===== config.mk =====
export PLATFORM = asap7
export DESIGN_NAME = card_shuffler
export DESIGN_NICKNAME = d
export VERILOG_FILES = /design/src/rtl/card_pkg.sv /design/src/rtl/lfsr_gen.sv /design/src/rtl/card_shuffler.sv
export SDC_FILE = /design/constraint.sdc
export NUM_CORES = 1
export LEC_CHECK = 0
export ABC_AREA = 0
export BUFFER_PORTS_ARGS = -buffer_cell BUFx2_ASAP7_75t_R
export CAP_MARGIN = 20
export CORE_MARGIN = 1.5
export CORE_UTILIZATION = 50
export CORNER = WC
export DETAILED_ROUTE_END_ITERATION = 8
export PLACE_DENSITY = 0.71
export SLEW_MARGIN = 5
export SYNTH_ARGS = -nofsm -noshare
export SYNTH_HDL_FRONTEND = slang
export SYNTH_HIERARCHICAL = 1
export SYNTH_MINIMUM_KEEP_SIZE = 0
export SYNTH_SLANG_ARGS = --single-unit

===== constraint.sdc =====
# times in ps, capacitances in fF
create_clock -name clk -period 450 [get_ports clk]
set_input_delay 45 -clock clk [delete_from_list [all_inputs] [get_ports clk]]
set_output_delay 45 -clock clk [all_outputs]
set_load 2 [all_outputs]

===== src/rtl/card_pkg.sv =====
// rtl/card_pkg.sv - shared types and defaults for the card shuffler
package card_pkg;

    localparam int N_CARDS_DEF = 20;
    localparam int IDX_W       = $clog2(N_CARDS_DEF);
    localparam int LFSR_W_DEF  = 8;

    localparam logic [LFSR_W_DEF-1:0] LFSR_TAPS_DEF = 8'hB8;
    localparam logic [LFSR_W_DEF-1:0] SEED_DEF      = 8'hFF;

    typedef logic [IDX_W-1:0] card_idx_t;

    typedef enum logic [2:0] {
        ST_IDLE,
        ST_INIT,
        ST_DRAW,
        ST_SWAP,
        ST_DONE
    } state_t;

endpackage


===== src/rtl/lfsr_gen.sv =====
// rtl/lfsr_gen.sv - loadable Fibonacci LFSR random source
module lfsr_gen
    import card_pkg::*;
#(
    parameter int               WIDTH = LFSR_W_DEF,
    parameter logic [WIDTH-1:0] TAPS  = WIDTH'(LFSR_TAPS_DEF),
    parameter logic [WIDTH-1:0] SEED  = WIDTH'(SEED_DEF)
) (
    input  logic             clk,
    input  logic             reset,
    input  logic             load_i,
    input  logic [WIDTH-1:0] load_val_i,
    input  logic             adv_i,
    output logic [WIDTH-1:0] state_o
);

    logic [WIDTH-1:0] state_q;
    logic [WIDTH-1:0] state_d;

    // Shift left, feedback bit is the parity of the tapped bits
    assign state_d = {state_q[WIDTH-2:0], ^(state_q & TAPS)};
    assign state_o = state_q;

    // Load has priority over advance; loading never combines with a step
    always_ff @(posedge clk) begin
        if (reset) begin
            state_q <= SEED;
        end else if (load_i) begin
            state_q <= load_val_i;
        end else if (adv_i) begin
            state_q <= state_d;
        end
    end

endmodule


===== src/rtl/card_shuffler.sv =====
// rtl/card_shuffler.sv - Fisher-Yates deck shuffler with indexed read port
module card_shuffler
    import card_pkg::*;
#(
    parameter int                N_CARDS   = N_CARDS_DEF,
    parameter int                LFSR_W    = LFSR_W_DEF,
    parameter logic [LFSR_W-1:0] LFSR_TAPS = LFSR_W'(LFSR_TAPS_DEF),
    parameter logic [LFSR_W-1:0] SEED      = LFSR_W'(SEED_DEF),
    localparam int               CARD_W    = $clog2(N_CARDS)
) (
    input  logic              clk,
    input  logic              reset,
    input  logic              start,
    input  logic              use_seed,
    input  logic [LFSR_W-1:0] seed,
    output logic              busy,
    output logic              done,
    input  logic [CARD_W-1:0] rd_idx,
    output logic [CARD_W-1:0] rd_card
);

    state_t             state_q, state_d;
    logic [CARD_W-1:0]  i_q, i_d;
    logic [CARD_W-1:0]  j_q, j_d;
    logic [CARD_W-1:0]  order_q [N_CARDS];
    logic [CARD_W-1:0]  rd_card_q;
    logic [LFSR_W-1:0]  lfsr_q;
    logic [LFSR_W-1:0]  load_val;
    logic               lfsr_load;
    logic [CARD_W-1:0]  draw;
    logic               unused_lfsr_hi;

    // A zero seed would lock the LFSR, so it falls back to the reset seed
    assign lfsr_load = (state_q == ST_IDLE) && start && use_seed;
    assign load_val  = (seed == '0) ? SEED : seed;

    lfsr_gen #(
        .WIDTH (LFSR_W),
        .TAPS  (LFSR_TAPS),
        .SEED  (SEED)
    ) u_lfsr (
        .clk        (clk),
        .reset      (reset),
        .load_i     (lfsr_load),
        .load_val_i (load_val),
        .adv_i      (1'b1),
        .state_o    (lfsr_q)
    );

    // Only the low bits feed the draw; the rest just widen the period
    assign draw           = lfsr_q[CARD_W-1:0];
    assign unused_lfsr_hi = ^lfsr_q;

    assign busy    = (state_q != ST_IDLE);
    assign done    = (state_q == ST_DONE);
    assign rd_card = rd_card_q;

    // FSM state and shuffle indices
    always_ff @(posedge clk) begin
        if (reset) begin
            state_q <= ST_IDLE;
            i_q     <= '0;
            j_q     <= '0;
        end else begin
            state_q <= state_d;
            i_q     <= i_d;
            j_q     <= j_d;
        end
    end

    // Next state: draw with rejection until the value lands in 0..i, then swap
    always_comb begin
        state_d = state_q;
        i_d     = i_q;
        j_d     = j_q;
        case (state_q)
            ST_IDLE: begin
                if (start) begin
                    state_d = ST_INIT;
                end
            end
            ST_INIT: begin
                i_d     = CARD_W'(N_CARDS - 1);
                state_d = ST_DRAW;
            end
            ST_DRAW: begin
                if (draw <= i_q) begin
                    j_d     = draw;
                    state_d = ST_SWAP;
                end
            end
            ST_SWAP: begin
                if (i_q == CARD_W'(1)) begin
                    state_d = ST_DONE;
                end else begin
                    i_d     = i_q - CARD_W'(1);
                    state_d = ST_DRAW;
                end
            end
            ST_DONE: begin
                state_d = ST_IDLE;
            end
            default: begin
                state_d = ST_IDLE;
            end
        endcase
    end

    // Deck storage: identity on reset/INIT, pairwise exchange on SWAP
    always_ff @(posedge clk) begin
        if (reset || (state_q == ST_INIT)) begin
            for (int k = 0; k < N_CARDS; k++) begin
                order_q[k] <= CARD_W'(k);
            end
        end else if (state_q == ST_SWAP) begin
            order_q[i_q] <= order_q[j_q];
            order_q[j_q] <= order_q[i_q];
        end
    end

    // Registered read port; out-of-range addresses read as zero
    always_ff @(posedge clk) begin
        if (reset) begin
            rd_card_q <= '0;
        end else if (int'(rd_idx) < N_CARDS) begin
            rd_card_q <= order_q[rd_idx];
        end else begin
            rd_card_q <= '0;
        end
    end

endmodule


===== asap7_excerpts/config.mk =====
# Excerpt of asap7/config.mk
# The design's config.mk overrides what is set with ?=.
export DONT_USE_CELLS          = *x1p*_ASAP7* *xp*_ASAP7*
export DONT_USE_CELLS          += SDF* ICG*
export PLACE_DENSITY ?= 0.60
export MIN_ROUTING_LAYER       ?= M2
export MIN_CLK_ROUTING_LAYER   ?= M4
export MAX_ROUTING_LAYER       ?= M7

===== asap7_excerpts/tech.lef =====
# Excerpt of asap7/lef/asap7_tech_1x_201209.lef
LAYER M1
  TYPE ROUTING ;
  DIRECTION VERTICAL ;
  PITCH 0.036 ;
  WIDTH 0.018 ;
END M1
LAYER M2
  TYPE ROUTING ;
  DIRECTION HORIZONTAL ;
  WIDTH 0.018 ;
  PITCH 0.045 0.036 ;
END M2
LAYER M3
  TYPE ROUTING ;
  DIRECTION VERTICAL ;
  PITCH 0.036 ;
  WIDTH 0.018 ;
END M3
LAYER M4
  TYPE ROUTING ;
  DIRECTION HORIZONTAL ;
  PITCH 0.048 ;
  WIDTH 0.024 ;
END M4
LAYER M5
  TYPE ROUTING ;
  DIRECTION VERTICAL ;
  PITCH 0.048 ;
  WIDTH 0.024 ;
END M5
LAYER M6
  TYPE ROUTING ;
  DIRECTION HORIZONTAL ;
  PITCH 0.064 ;
  WIDTH 0.032 ;
END M6
LAYER M7
  TYPE ROUTING ;
  DIRECTION VERTICAL ;
  PITCH 0.064 ;
  WIDTH 0.032 ;
  TYPE ROUTING ;
  DIRECTION VERTICAL ;
END M7
# Excerpt of asap7/lef/asap7sc7p5t_28_R_1x_220121a.lef
SITE asap7sc7p5t
  CLASS CORE ;
  SIZE 0.054 BY 0.270 ;
END asap7sc7p5t

===== asap7_excerpts/setRC.tcl =====
# Excerpt of asap7/setRC.tcl
# Resistance in kohm and capacitance in fF, per um of wire. Final timing uses extracted values instead.
set_layer_rc -layer M2 -resistance 4.62311E-02 -capacitance 1.84542E-01
set_layer_rc -layer M3 -resistance 3.63251E-02 -capacitance 1.53955E-01
set_layer_rc -layer M4 -resistance 2.03083E-02 -capacitance 1.89434E-01
set_layer_rc -layer M5 -resistance 1.93005E-02 -capacitance 1.71593E-01
set_layer_rc -layer M6 -resistance 1.18619E-02 -capacitance 1.76146E-01
set_layer_rc -layer M7 -resistance 1.25311E-02 -capacitance 1.47030E-01
set_wire_rc -signal -resistance 3.23151E-02 -capacitance 1.73323E-01
set_wire_rc -clock -resistance 5.13971E-02 -capacitance 1.44549E-01

===== asap7_excerpts/cells.lib =====
/* Excerpt of the cell library that the flow read, with its values unchanged. Cells: for some kinds
   of gate, the type with the most instances after synthesis (run 1). It also covers part of the
   worst setup path after synthesis (run 1). Some of that path's arcs have their delay table, with
   only the index points near the path's slews and loads. Where several tables fit an arc's edges,
   the slowest sets its delay; tables that set no delay on this path are left out. Further tables
   are examples, with their first few index points only. All files have the units and conditions of
   the first. Other cells, attributes and tables are omitted. */
/* asap7/lib/NLDM/asap7sc7p5t_AO_RVT_SS_nldm_211120.lib.gz */
library (asap7sc7p5t_AO_RVT_SS_nldm_211120) {
  delay_model : table_lookup;
  capacitive_load_unit (1,ff);
  leakage_power_unit : "1pW";
  time_unit : "1ps";
  voltage_unit : "1V";
  nom_temperature : 100;
  nom_voltage : 0.63;
  operating_conditions (PVT_0P63V_100C) {
    process : 1;
    temperature : 100;
    voltage : 0.63;
  }
  lu_table_template (delay_template_7x7_x1) {
    variable_1 : input_net_transition;
    variable_2 : total_output_net_capacitance;
  }
  cell (AO33x2_ASAP7_75t_R) {
    area : 0.1458;
    pin (Y) {
      direction : output;
      function : "(A1 * A2 * A3) + (B1 * B2 * B3)";
      max_capacitance : 92.16;
      timing () {
        related_pin : "B2";
        timing_sense : positive_unate;
        timing_type : combinational;
        when : "(A1 * A2 * !A3 * B1 * B3)";
        cell_fall (delay_template_7x7_x1) {
          index_1 ("10, 20");
          index_2 ("1.44, 2.88");
          values ( \
            "60.455, 67.0173", \
            "63.1767, 69.7491" \
          );
        }
      }
    }
    pin (A1) {
      direction : input;
      capacitance : 0.457158;
    }
    pin (A2) {
      direction : input;
      capacitance : 0.395074;
    }
    pin (A3) {
      direction : input;
      capacitance : 0.428775;
    }
    pin (B1) {
      direction : input;
      capacitance : 0.49015;
    }
    pin (B2) {
      direction : input;
      capacitance : 0.432394;
    }
    pin (B3) {
      direction : input;
      capacitance : 0.453133;
    }
  }
}
/* asap7/lib/NLDM/asap7sc7p5t_INVBUF_RVT_SS_nldm_220122.lib.gz */
library (asap7sc7p5t_INVBUF_RVT_SS_nldm_211120) {
  lu_table_template (delay_template_7x7_x1) {
    variable_1 : input_net_transition;
    variable_2 : total_output_net_capacitance;
  }
  cell (BUFx2_ASAP7_75t_R) {
    area : 0.0729;
    pin (Y) {
      direction : output;
      function : "A";
      max_capacitance : 92.16;
      timing () {
        related_pin : "A";
        timing_sense : positive_unate;
        timing_type : combinational;
        cell_fall (delay_template_7x7_x1) {
          index_1 ("20, 40");
          index_2 ("1.44, 2.88, 5.76");
          values ( \
            "32.9584, 37.607, 45.5072", \
            "39.9892, 44.6455, 52.5143" \
          );
        }
      }
    }
    pin (A) {
      direction : input;
      capacitance : 0.5065;
    }
  }
  cell (BUFx6f_ASAP7_75t_R) {
    area : 0.1458;
    pin (Y) {
      direction : output;
      function : "A";
      max_capacitance : 184.32;
      timing () {
        related_pin : "A";
        timing_sense : positive_unate;
        timing_type : combinational;
        cell_fall (delay_template_7x7_x1) {
          index_1 ("40, 80");
          index_2 ("5.76, 11.52");
          values ( \
            "39.0962, 44.7122", \
            "49.4843, 55.4354" \
          );
        }
      }
    }
    pin (A) {
      direction : input;
      capacitance : 1.11924;
    }
  }
  cell (INVx1_ASAP7_75t_R) {
    area : 0.04374;
    leakage_power () {
      value : 707.158;
    }
    pin (Y) {
      direction : output;
      function : "!A";
      max_capacitance : 46.08;
    }
    pin (A) {
      direction : input;
      capacitance : 0.578766;
    }
  }
}
/* asap7/lib/NLDM/asap7sc7p5t_OA_RVT_SS_nldm_211120.lib.gz */
library (asap7sc7p5t_OA_RVT_SS_nldm_211120) {
  lu_table_template (delay_template_7x7_x1) {
    variable_1 : input_net_transition;
    variable_2 : total_output_net_capacitance;
  }
  cell (OA211x2_ASAP7_75t_R) {
    area : 0.11664;
    leakage_power () {
      value : 2244.72;
    }
    pin (Y) {
      direction : output;
      function : "(A1 * B * C) + (A2 * B * C)";
      max_capacitance : 92.16;
      timing () {
        related_pin : "A2";
        timing_sense : positive_unate;
        timing_type : combinational;
        cell_fall (delay_template_7x7_x1) {
          index_1 ("20, 40");
          index_2 ("1.44, 2.88");
          values ( \
            "52.4528, 58.554", \
            "58.2497, 64.3504" \
          );
        }
      }
    }
    pin (A1) {
      direction : input;
      capacitance : 0.452518;
    }
    pin (A2) {
      direction : input;
      capacitance : 0.481403;
    }
    pin (B) {
      direction : input;
      capacitance : 0.364942;
    }
    pin (C) {
      direction : input;
      capacitance : 0.375156;
    }
  }
}
/* asap7/lib/NLDM/asap7sc7p5t_SEQ_RVT_SS_nldm_220123.lib */
library (asap7sc7p5t_SEQ_RVT_SS_nldm_220123) {
  lu_table_template (delay_template_7x7) {
    variable_1 : input_net_transition;
    variable_2 : total_output_net_capacitance;
  }
  power_lut_template (passive_power_template_7x1) {
    variable_1 : input_transition_time;
  }
  cell (DFFHQNx1_ASAP7_75t_R) {
    area : 0.2916;
    leakage_power () {
      value : 3148.24;
    }
    pin (QN) {
      direction : output;
      function : "IQN";
      max_capacitance : 46.08;
      timing () {
        related_pin : "CLK";
        timing_sense : non_unate;
        timing_type : rising_edge;
        cell_fall (delay_template_7x7) {
          index_1 ("5, 10");
          index_2 ("1.44, 2.88, 5.76");
          values ( \
            "77.2515, 90.3294, 109.369", \
            "79.0601, 92.1511, 111.196" \
          );
        }
      }
    }
    pin (CLK) {
      direction : input;
      capacitance : 0.446638;
      internal_power () {
        when : "(!D * !QN)";
        fall_power (passive_power_template_7x1) {
          index_1 ("5, 10");
          values ( \
            "0.451302, 0.449199" \
          );
        }
      }
    }
    pin (D) {
      direction : input;
      capacitance : 0.524726;
    }
    ff (IQN,IQNN) {
      clocked_on : "CLK";
      next_state : "!D";
    }
  }
}
/* asap7/lib/NLDM/asap7sc7p5t_SIMPLE_RVT_SS_nldm_211120.lib.gz */
library (asap7sc7p5t_SIMPLE_RVT_SS_nldm_211120) {
  lu_table_template (delay_template_7x7_x1) {
    variable_1 : input_net_transition;
    variable_2 : total_output_net_capacitance;
  }
  cell (NAND2x1_ASAP7_75t_R) {
    area : 0.08748;
    leakage_power () {
      value : 1019.9;
    }
    pin (Y) {
      direction : output;
      function : "(!A) + (!B)";
      max_capacitance : 46.08;
    }
    pin (A) {
      direction : input;
      capacitance : 0.924899;
    }
    pin (B) {
      direction : input;
      capacitance : 0.924444;
    }
  }
  cell (OR3x1_ASAP7_75t_R) {
    area : 0.08748;
    pin (Y) {
      direction : output;
      function : "(A) + (B) + (C)";
      max_capacitance : 46.08;
      timing () {
        related_pin : "C";
        timing_sense : positive_unate;
        timing_type : combinational;
        cell_fall (delay_template_7x7_x1) {
          index_1 ("10, 20");
          index_2 ("0.72, 1.44");
          values ( \
            "44.2832, 49.8127", \
            "46.2898, 51.8108" \
          );
        }
      }
    }
    pin (A) {
      direction : input;
      capacitance : 0.549179;
    }
    pin (B) {
      direction : input;
      capacitance : 0.510903;
    }
    pin (C) {
      direction : input;
      capacitance : 0.511424;
    }
  }
}

**Use of the excerpt's cells after synthesis (run 1)**

Cells by type:

| cell | number | area of all instances (sq um) |
|---|---|---|
| NAND2x1 | 251 | 21.957 |
| OA211x2 | 226 | 26.361 |
| DFFHQNx1 | 196 | 57.154 |
| INVx1 | 162 | 7.086 |
| BUFx2 | 129 | 9.404 |
| OR3x1 | 114 | 9.973 |
| AO33x2 | 14 | 2.041 |
| BUFx6f | 5 | 0.729 |
| types not in the excerpt (30) | 651 | 74.897 |
| total | 1748 | 209.602 |

**Worst setup path after synthesis (run 1), arc by arc**

No wires, ideal clock.

- Kind: register -> register
- Launch clock arrival: 0.0 ps

Arcs:

| cell | arc | edges | slew at the input (ps) | output load (fF) | arc delay (ps) | arrival at the output (ps) |
|---|---|---|---|---|---|---|
| DFFHQNx1 | CLK->QN | rise->fall | 0.0 | 2.80 | 87.8 | 87.8 |
| BUFx6f | A->Y | fall->fall | 54.1 | 8.75 | 45.7 | 133.5 |
| BUFx2 | A->Y | fall->fall | 23.2 | 5.28 | 45.3 | 178.8 |
| OA211x2 | A2->Y | fall->fall | 33.3 | 0.51 | 52.4 | 231.2 |
| OR3x1 | C->Y | fall->fall | 19.7 | 0.43 | 44.0 | 275.2 |
| AO33x2 | B2->Y | fall->fall | 16.0 | 1.26 | 61.3 | 336.5 |
| AO221x1 | C->Y | fall->fall | 23.9 | 2.41 | 60.4 | 396.9 |
| BUFx3 | A->Y | fall->fall | 35.6 | 4.86 | 42.8 | 439.7 |
| AO222x2 | C1->Y | fall->fall | 23.9 | 0.52 | 60.8 | 500.5 |

- Arrival: 500.5 ps
- Required time: 439.1 ps
- Slack: -61.4 ps

==> flow_metrics.py, run 1 <==
metrics = {
    "run_status": {
        "status": "finished with violations",
        "violations": "negative setup slack",
    },
    "worst_setup_path": {
        "crit_fanout": 12,
        "worst-path-buf-inv": 2,
        "slowest_stage": "DFFHQNx3",
        "arrival_ps": 671,
        "end_kind": "flop",
        "crit_type": "flop to flop",
        "cpPeakStageDelay_ps": 107,
        "crit_required_ps": 573,
        "crit_family": "compound AO/OA/AOI/OAI gates",
        "worstSetupStartpointType": "flop",
        "cp_cell_sequence": "BUFx2 > NAND2x1 > OA211x2 > OR3x1 > AO33x2 > AO221x1 > BUFx6f > AO222x2",
    },
    "clocking": {
        "clockRootBuffer": "BUFx4",
        "clockBufferDepth": 2,
        "cts_buffers": 17,
        "cts_tree": "done",
        "clk_latency_ps": 134,
        "path_clk_slew_ps": 30,
        "clock-sinks": 196,
        "cts-htree-levels": 4,
    },
    "yosys": {
        "yosys.area_share.adder_pct": 0,
        "synth_compound_area_share_pct": 35.29,
        "synth_cell_types": 38,
        "syn-num-nets": 1765,
        "synthFlopType": "DFFHQNx1",
        "ys_seq_area_share_pct": 27.27,
        "async_flop_share_pct": 0,
        "synth_seq_cells": 196,
        "synth_comb_area_leader": "compound AO/OA/AOI/OAI gates",
        "syn_area_um2": 209.6,
        "synth-xor-area-share_pct": 0.2295,
        "synthesis.area_per_instance_um2": 0.1199,
        "yosys.area_share.simple_pct": 27.42,
        "syn_inst": 1748,
        "ys_warn_count": 33,
    },
    "drt": {
        "via_count": 18910,
        "antenna_left": 0,
        "detail_route.wl_per_cell_um": 3.050,
        "drt_iter0_drc": 690,
        "drc": 0,
        "via_per_inst": 8.930,
        "finalWirelength_mm": 6.460,
        "dr.pass1.iters": 6,
    },
    "final_layout": {
        "antenna_cells": 0,
        "stdcell_count": 2118,
        "final_cell_mix": "241 x NAND2x1, 226 x OA211x2, 208 x BUFx2",
        "syn_to_final_growth_pct": 16.55,
        "nFillCells": 2064,
        "layout_commonest_cell": "NAND2x1",
        "layout-drive-gt1-share_pct": 46.04,
        "fin_nets": 1972,
    },
    "power": {
        "switching_share_pct": 29.15,
        "cell_internal_pwr_mw": 0.6597,
        "p_sw_mw": 0.2730,
        "vdd_drop_max_mv": 2.006,
        "total_power_mw": 0.9364,
        "seq_power_share_pct": 44.9,
        "p_leak_nw": 3735,
        "clkPwrFrac_pct": 35.5,
        "power.density_nw_per_um2": 3833,
        "p_comb_share_pct": 19.6,
    },
    "placement": {
        "dp_hpwl_mm": 4.939,
        "port_buffers": 23,
        "pre_cts_ws_ps": -100.9,
        "place_congestion": 0.6484,
        "dp.cells": 2061,
    },
    "grt": {
        "grt_pass1_wl_mm": 9.224,
        "grt_pass1_vias": 15780,
        "grt_max_degree": 31,
        "grt_usage_pct": 13.41,
        "overflow": 0,
    },
    "floorplan": {
        "die_x_um": 23.47,
        "design.core.area_um2": 413.3,
        "die_area_um2": 551.0,
        "top_level_ports": 24,
        "die_h_um": 23.47,
        "initial_core_util_pct": 50.71,
        "rows": 75,
    },
    "sta": {
        "rsz0062_at_grt": "yes",
        "setup_viol": 160,
        "hold_viol": 0,
        "max_slew_margin_pct": 47.78,
        "skew_ps": 9.719,
        "maxSlewViolCount": 0,
        "timing.fmax_mhz": 1825,
        "fin_hold_ws_ps": 7.912,
        "fin_setup_tns_ps": -13508,
        "fin_crit_sh_pct": 121.7,
        "layout_setup_ws_ps": -97.86,
        "period_minus_slack_ps": 547.9,
        "worstMarginPinSlew_ps": 167.1,
    },
    "flow_run": {
        "maxCapViolCount": 0,
    },
    "min_path": {
        "hold_class": "primary input to flop",
    },
}
cell type report:
class                      instances  area, um2  area share [%]
clock buffer                      20      4.126           1.689
clock inverter                    12      1.910          0.7819
inverter                         164      7.246           2.966
multi-input combinational       1224      133.9           54.80
sequential                       196      57.24           23.43
tap                              150      4.374           1.791
tie                                1    0.04374         0.01791
timing repair buffer             351      35.49           14.53
routing by layer:
metal | wire length [um] | global-route usage, % | vias to the layer above
M7 | 0 | 0 | -
M6 | 6 | 0 | 0
M5 | 162 | 2.660 | 2
M4 | 1124 | 5.374 | 151
M3 | 3097 | 26.87 | 1878
M2 | 2069 | 30.42 | 10110
M1 | - | - | 6769
worst paths after layout:
kind / startpoint / end / slack [ps] / depth (start not counted)
max reg2reg: flop / order_q[18][3] / -98 / 8
min reg2reg: order_q[7][1] / order_q[7][1] / 109 / 3
max: flop / order_q[18][3] / -98 / 8
min: seed[4] / u_lfsr/state_o[4] / 8 / 4
synthesized netlist by cell type (8+ instances only):
cell type / count / share of area (%)
AO33x2: 14 / 0.97
OAI21x1: 61 / 3.4
OA21x2: 66 / 3.2
OR2x2: 20 / 0.83
INVx1: 162 / 3.4
DFFHQNx1: 196 / 27
OA22x2: 66 / 4.6
BUFx3: 27 / 1.1
OA211x2: 226 / 13
AND2x2: 76 / 3.2
AND3x1: 15 / 0.63
AO21x1: 25 / 1.0
AND4x1: 28 / 1.4
AO221x1: 51 / 3.5
OR4x1: 21 / 1.0
BUFx2: 129 / 4.5
AOI221x1: 38 / 3.7
NAND2x1: 251 / 10
AO32x1: 8 / 0.45
AO222x2: 10 / 0.83
OR5x1: 9 / 0.50
NOR2x1: 101 / 4.2
OR3x1: 114 / 4.8
timing repair:
item | CTS | global route
setup buffers | 7 | 1
pin swaps | 9 | 28
gates cloned | 4 | 5
hold buffers | 6 | 3
endpoints found under the hold margin | 10 | 3
setup endpoints to repair | 160 | 161
resized for setup | 49 | 25
stage by stage:
step                      utilization (%)  cell area, um2
after detailed placement            56.21           232.3
after global routing                59.10           244.3
after CTS                           58.65           242.4
final                               59.10           244.3
after floorplan                         -           211.7
after global placement              56.21           232.3
state kept, by name, summed over array words and instances (netlist names), named ones only:
register / flops
state_q: 3
order_q: 160
i_q: 5
j_q: 5
rd_card: 5
u_lfsr/state_o: 8
cell families after synthesis:
| kind of cell | Yosys count |
|---|---|
| AND/OR/NAND/NOR | 642 |
| other | 1 |
| flip-flops | 196 |
| buffers and inverters | 328 |
| AO/OA/AOI/OAI | 578 |
| XOR/XNOR | 3 |
power groups by stage:
stage / Combinational, mW / Clock, mW / Sequential, mW
final: 0.184 / 0.333 / 0.420
after global routing: 0.188 / 0.347 / 0.420
after CTS: 0.176 / 0.334 / 0.420
after detailed placement: 0.168 / 0 / 0.435
after global placement: 0.166 / 0 / 0.435
after floorplan: 0.126 / 0 / 0.433
worst reg2reg max path, delay by kind of cell (launching register included):
family	cells	stage delay (ps)
AO/OA/AOI/OAI	4	253
buffers and inverters	2	109
flip-flops	1	107
AND/OR/NAND/NOR	2	69
(Power assumes the default switching activity.)
==> run 2, diff against run 1 <==
--- a/config.mk
+++ b/config.mk
@@ -8,11 +8,13 @@
 export ABC_AREA = 0
 export BUFFER_PORTS_ARGS = -buffer_cell BUFx2_ASAP7_75t_R
 export CAP_MARGIN = 20
+export CORE_ASPECT_RATIO = 1.4
 export CORE_MARGIN = 1.5
-export CORE_UTILIZATION = 50
+export CORE_UTILIZATION = 58
 export CORNER = WC
 export DETAILED_ROUTE_END_ITERATION = 8
-export PLACE_DENSITY = 0.71
+export PLACE_DENSITY = 0.8
+export RECOVER_POWER = 100
 export SLEW_MARGIN = 5
 export SYNTH_ARGS = -nofsm -noshare
 export SYNTH_HDL_FRONTEND = slang
==> run 2 against run 1 <==
Total power up 10%. Sequential power about the same. Die area down 12%. Worst setup slack worse by 19 ps. The run still ends with negative setup slack unresolved. Core utilization up 9.7 points. Clock-buffer cell count down 1. Highest routed layer unchanged. Sequential share of layout area about the same. Clock skew up 3.3 ps. Wire length down 2.9%. Global-route usage up 1.5 points. Flip-flop and latch count unchanged. Non-clock buffer count down 18.
==> flow_metrics.py, run 2 (same netlist as run 1, synthesis figures left out) <==
metrics = {
    "sta": {
        "max_slew_margin_pct": 35.84,
        "setup_viol": 162,
        "skew_ps": 13.01,
        "fin_crit_sh_pct": 126.0,
        "period_minus_slack_ps": 567.1,
        "layout_setup_ws_ps": -117.1,
        "worstMarginPinSlew_ps": 205.3,
        "maxSlewViolCount": 0,
        "timing.fmax_mhz": 1763,
        "hold_viol": 0,
        "fin_setup_tns_ps": -15780,
        "rsz0062_at_grt": "yes",
    },
    "worst_setup_path": {
        "arrival_ps": 681,
        "cp_cell_sequence": "BUFx6f > BUFx12f > BUFx6f > NAND2x1 > OA211x2 > OR3x1 > AO33x2 > AO221x2 > BUFx3 > AO222x2",
        "r2r_slack_ps": -117,
        "rr_endpoint": "order_q[17][3]",
        "crit_fanout": 8,
        "end_kind": "flop",
        "path_depth": 10,
        "crit_family": "compound AO/OA/AOI/OAI gates",
        "cp_common_cell": "BUFx6f",
        "worst-path-buf-inv": 4,
        "crit_type": "flop to flop",
        "slowest_stage": "DFFHQNx3",
        "worstSetupStartpointType": "flop",
        "reg2regPathDepth": 10,
        "cpPeakStageDelay_ps": 98,
        "crit_required_ps": 564,
    },
    "floorplan": {
        "design.core.area_um2": 355.1,
        "rows": 82,
        "top_level_ports": 24,
        "die_x_um": 19.07,
        "die_area_um2": 486.0,
        "die_h_um": 25.49,
        "initial_core_util_pct": 59.03,
    },
    "power": {
        "vdd_drop_max_mv": 3.126,
        "p_comb_share_pct": 18.4,
        "p_leak_nw": 3649,
        "power.density_nw_per_um2": 4227,
        "seq_power_share_pct": 40.8,
        "clkPwrFrac_pct": 40.9,
        "cell_internal_pwr_mw": 0.7315,
        "switching_share_pct": 28.83,
        "p_sw_mw": 0.2978,
    },
    "grt": {
        "grt_pass1_vias": 16430,
        "grt_max_degree": 41,
        "overflow": 0,
        "grt_usage_pct": 14.93,
        "grt_pass1_wl_mm": 9.094,
    },
    "drt": {
        "via_count": 18920,
        "antenna_left": 0,
        "drc": 0,
        "via_per_inst": 8.950,
        "detail_route.wl_per_cell_um": 2.967,
        "dr.pass1.iters": 6,
        "drt_iter0_drc": 606,
        "finalWirelength_mm": 6.272,
    },
    "final_layout": {
        "nFillCells": 1696,
        "largest_reg_flops": 160,
        "syn_to_final_growth_pct": 16.59,
        "multiInputGateArea_um2": 133.7,
        "stdcell_count": 2114,
        "antenna_cells": 0,
        "top_register": "order_q",
        "fin_nets": 1954,
        "layout-drive-gt1-share_pct": 45.23,
        "final_cell_mix": "242 x NAND2x1, 226 x OA211x2, 205 x BUFx2",
        "regArea_um2": 57.21,
        "layout_commonest_cell": "NAND2x1",
    },
    "clocking": {
        "clockRootBuffer": "BUFx8",
        "clk_latency_ps": 122,
        "path_clk_slew_ps": 23,
        "clock-sinks": 196,
        "clockBufferDepth": 2,
        "cts_buffers": 17,
        "cts_tree": "done",
        "cts-htree-levels": 4,
    },
    "placement": {
        "place_congestion": 0.6852,
        "dp.cells": 2051,
        "port_buffers": 23,
        "dp_hpwl_mm": 4.633,
    },
    "run_status": {
        "violations": "negative setup slack",
        "status": "finished with violations",
    },
    "flow_run": {
        "maxCapViolCount": 0,
    },
    "min_path": {
        "hold_depth": 4,
        "hp-start": "reset",
        "hold_class": "primary input to flop",
    },
}
[run 2: cell count changes in the layout (fill, tap and decap cells not counted), moves of 3 or more]
cell and change:
BUFx2 -3, BUFx16f +17, BUFx12f -7, BUFx3 -8, BUFx10 -15, INVx6 -3, INVx2 -3, BUFx6f -8
[run 2: repair_timing]
action / in CTS / in global routing
pin swaps: 3 / 17
hold buffers: 4 / 0
cloned: 7 / 5
gates resized for setup: 48 / 31
setup buffers: 9 / 6
hold endpoints to repair: 3 / 0
endpoints found under the setup margin: 160 / 162
[run 2: stage by stage]
step | hold slack (ps) | total power [mW] | setup WS [ps] | util (%) | instance area [um2]
after floorplan | 68.29 | 0.5589 | -59.34 | - | 211.7
after global placement | 102.3 | 0.5975 | -117.6 | 64.68 | 229.7
after detailed placement | 103.0 | 0.5995 | -125.4 | 64.68 | 229.7
after CTS | 10.74 | 1.022 | -107.0 | 68.17 | 242.1
after global routing | 7.461 | 1.050 | -114.7 | 68.82 | 244.4
final | 6.129 | 1.033 | -117.1 | 68.82 | 244.4
[run 2: power by group through the flow]
stage | logic, mW | registers [mW] | clock network, mW
6_report | 0.190 | 0.421 | 0.422
5_1_grt | 0.193 | 0.421 | 0.435
4_1_cts | 0.179 | 0.421 | 0.421
3_5_place_dp | 0.165 | 0.434 | 0
3_3_place_gp | 0.164 | 0.434 | 0
2_1_floorplan | 0.126 | 0.433 | 0
[run 2: final cells by class]
class / instances / area share, %
Tap cell: 164 / 1.957
Timing Repair Buffer: 333 / 13.39
Inverter: 164 / 2.971
Clock inverter: 13 / 1.199
Clock buffer: 19 / 2.339
Sequential cell: 196 / 23.41
Tie cell: 1 / 0.01790
Multi-Input combinational cell: 1224 / 54.71
[run 2: worst max path at each step]
stage                           endpoint  slack [ps]
after floorplan           order_q[16][3]         -59
after global placement     order_q[2][2]        -118
after detailed placement  order_q[26][3]        -125
after CTS                  order_q[3][3]        -107
after global routing      order_q[17][3]        -115
final                     order_q[17][3]        -117
[run 2: worst min-delay path: stages]
cell and delay (ps):
BUFx2 19, BUFx2 29, BUFx2 36, NOR2x1 18
[run 2: layer usage]
layer / track usage (%) / routed length [um]
M7: 0 / 0
M5: 5.593 / 373
M2: 28.94 / 1675
M4: 3.240 / 873
M6: 0 / 3
M3: 34.03 / 3345
==> run 3, diff against run 2 <==
--- a/config.mk
+++ b/config.mk
@@ -9,11 +9,10 @@
 export BUFFER_PORTS_ARGS = -buffer_cell BUFx2_ASAP7_75t_R
 export CAP_MARGIN = 20
 export CORE_ASPECT_RATIO = 1.4
-export CORE_MARGIN = 1.5
-export CORE_UTILIZATION = 58
+export CORE_MARGIN = 1
+export CORE_UTILIZATION = 45
 export CORNER = WC
 export DETAILED_ROUTE_END_ITERATION = 8
-export PLACE_DENSITY = 0.8
 export RECOVER_POWER = 100
 export SLEW_MARGIN = 5
 export SYNTH_ARGS = -nofsm -noshare
==> run 3 against run 2 <==
The flow still finishes with violations (negative setup slack). Final cell count grew 3.3%. Worst hold slack got worse by 2.0 ps. Die area grew 15%. Fmax grew 0.49%. Via count is 1.9% lower. Total power increased by 0.67%. Largest power group unchanged. Highest routed layer is now M7.
==> flow_metrics.py, run 3 (same netlist as run 1, synthesis figures left out) <==
metrics = {
    "run_status": {
        "status": "finished with violations",
        "violations": "negative setup slack",
    },
    "worst_setup_path": {
        "worstSetupStartpointType": "flop",
        "crit_required_ps": 556,
        "crit_fanout": 6,
        "crit_type": "flop to flop",
        "arrival_ps": 671,
        "cpPeakStageDelay_ps": 118,
        "slowest_stage": "DFFHQNx3",
        "end_kind": "flop",
        "cp_cell_sequence": "BUFx12f > INVx4 > BUFx4f > NAND2x1 > OA211x2 > OR4x1 > AO221x2 > BUFx6f > AO222x2",
    },
    "clocking": {
        "clk_latency_ps": 120,
        "cts_buffers": 17,
        "clock-sinks": 196,
        "cts-htree-levels": 4,
        "clockRootBuffer": "BUFx8",
        "path_clk_slew_ps": 22,
        "clockBufferDepth": 2,
        "cts_tree": "done",
    },
    "sta": {
        "worstMarginPinSlew_ps": 198.9,
        "skew_ps": 11.15,
        "fin_hold_ws_ps": 4.083,
        "max_slew_margin_pct": 37.84,
        "hold_viol": 0,
        "rsz0062_at_grt": "yes",
        "period_minus_slack_ps": 564.3,
        "setup_viol": 160,
        "fin_crit_sh_pct": 125.4,
        "layout_setup_ws_ps": -114.3,
        "maxSlewViolCount": 0,
        "timing.fmax_mhz": 1772,
    },
    "grt": {
        "grt_pass1_wl_mm": 9.849,
        "grt_max_degree": 35,
        "grt_pass1_vias": 16350,
        "grt_usage_pct": 14.76,
        "overflow": 0,
    },
    "drt": {
        "antenna_left": 0,
        "detail_route.wl_per_cell_um": 3.186,
        "via_per_inst": 8.498,
        "via_count": 18560,
        "dr.pass1.iters": 4,
        "finalWirelength_mm": 6.959,
        "drc": 0,
        "drt_iter0_drc": 576,
    },
    "floorplan": {
        "initial_core_util_pct": 45.38,
        "die_area_um2": 557.3,
        "die_x_um": 20.24,
        "design.core.area_um2": 461.9,
        "die_h_um": 27.54,
        "rows": 94,
        "top_level_ports": 24,
    },
    "final_layout": {
        "top_register": "order_q",
        "fin_nets": 2000,
        "stdcell_area_um2": 250.2,
        "final_cell_mix": "242 x NAND2x1, 235 x BUFx2, 226 x OA211x2",
        "layout_commonest_cell": "NAND2x1",
        "largest_reg_flops": 160,
        "nFillCells": 2471,
        "utilization_pct": 54.17,
        "syn_to_final_growth_pct": 19.37,
        "layout-drive-gt1-share_pct": 46.64,
        "antenna_cells": 0,
        "stdcell_count": 2184,
    },
    "placement": {
        "dp_hpwl_mm": 5.322,
        "dpl_cell_area_um2": 235.5,
        "dp.cells": 2131,
        "port_buffers": 23,
        "pre_cts_ws_ps": -133.5,
        "place_congestion": 0.6522,
    },
    "power": {
        "p_comb_share_pct": 18.6,
        "clkPwrFrac_pct": 40.9,
        "power.density_nw_per_um2": 4156,
        "seq_power_share_pct": 40.5,
        "p_sw_mw": 0.2968,
        "vdd_drop_max_mv": 3.132,
        "p_leak_nw": 3825,
        "switching_share_pct": 28.54,
        "cell_internal_pwr_mw": 0.7392,
    },
    "flow_run": {
        "maxCapViolCount": 0,
    },
    "min_path": {
        "hold_class": "primary input to flop",
    },
}
-- run 3: per-stage QoR --
step / TNS, ps / power (mW)
finish: -14819 / 1.040
global route: -15215 / 1.057
CTS: -14161 / 1.034
detailed placement: -16285 / 0.6086
global placement: -16099 / 0.6076
floorplan: -5185 / 0.5589
-- run 3: layout make-up --
cell class | count | area (um2) | share of cell area, %
multi-input combinational | 1223 | 133.9 | 53.51
timing repair buffer | 380 | 37.84 | 15.12
clock inverter | 11 | 2.479 | 0.9907
tie | 1 | 0.04374 | 0.01748
inverter | 164 | 7.246 | 2.896
tap | 188 | 5.482 | 2.191
sequential | 196 | 57.23 | 22.87
clock buffer | 21 | 6.007 | 2.401
-- run 3: worst max-delay path, delay by kind of cell, from the launching register on --
kind / cells / cell delay (ps)
flops: 1 / 118
buf+inv: 4 / 140
compound gates: 3 / 202
simple gates: 2 / 86
-- run 3: power by group through the flow --
stage	sequential, mW	clock (mW)	combinational, mW
2_1_floorplan	0.433	0	0.126
3_3_place_gp	0.435	0	0.173
3_5_place_dp	0.435	0	0.174
4_1_cts	0.421	0.426	0.186
5_1_grt	0.421	0.438	0.198
6_report	0.421	0.425	0.194
-- run 3: path summary, 6_finish.rpt --
kind	slack, ps	cells after the start	end	start
max reg2reg	-114	9	order_q[17][2]	flop
min	4	4	i_q[4]	reset
max	-114	9	order_q[17][2]	flop
min reg2reg	107	2	order_q[14][3]	order_q[14][3]
-- run 3: metal layers --
layer / GRT usage [%] / wire, um / part of all wire [%] / vias to the layer above
M7: 0.2497 / 11 / 0.16 / -
M6: 0.01124 / 0 / 0 / 4
M5: 4.582 / 269 / 3.9 / 4
M4: 2.359 / 602 / 8.7 / 189
M3: 35.14 / 3935 / 57 / 1229
M2: 28.37 / 2139 / 31 / 10310
M1: - / - / - / 6824
-- run 3: what timing repair did --
item / 4_1_cts / 5_1_grt
gates resized for setup: 70 / 38
hold endpoints to repair: 2 / 0
cloned: 5 / 3
setup buffers: 10 / 0
hold buffers: 3 / 0
setup endpoints to repair: 160 / 163
pin swaps: 11 / 19
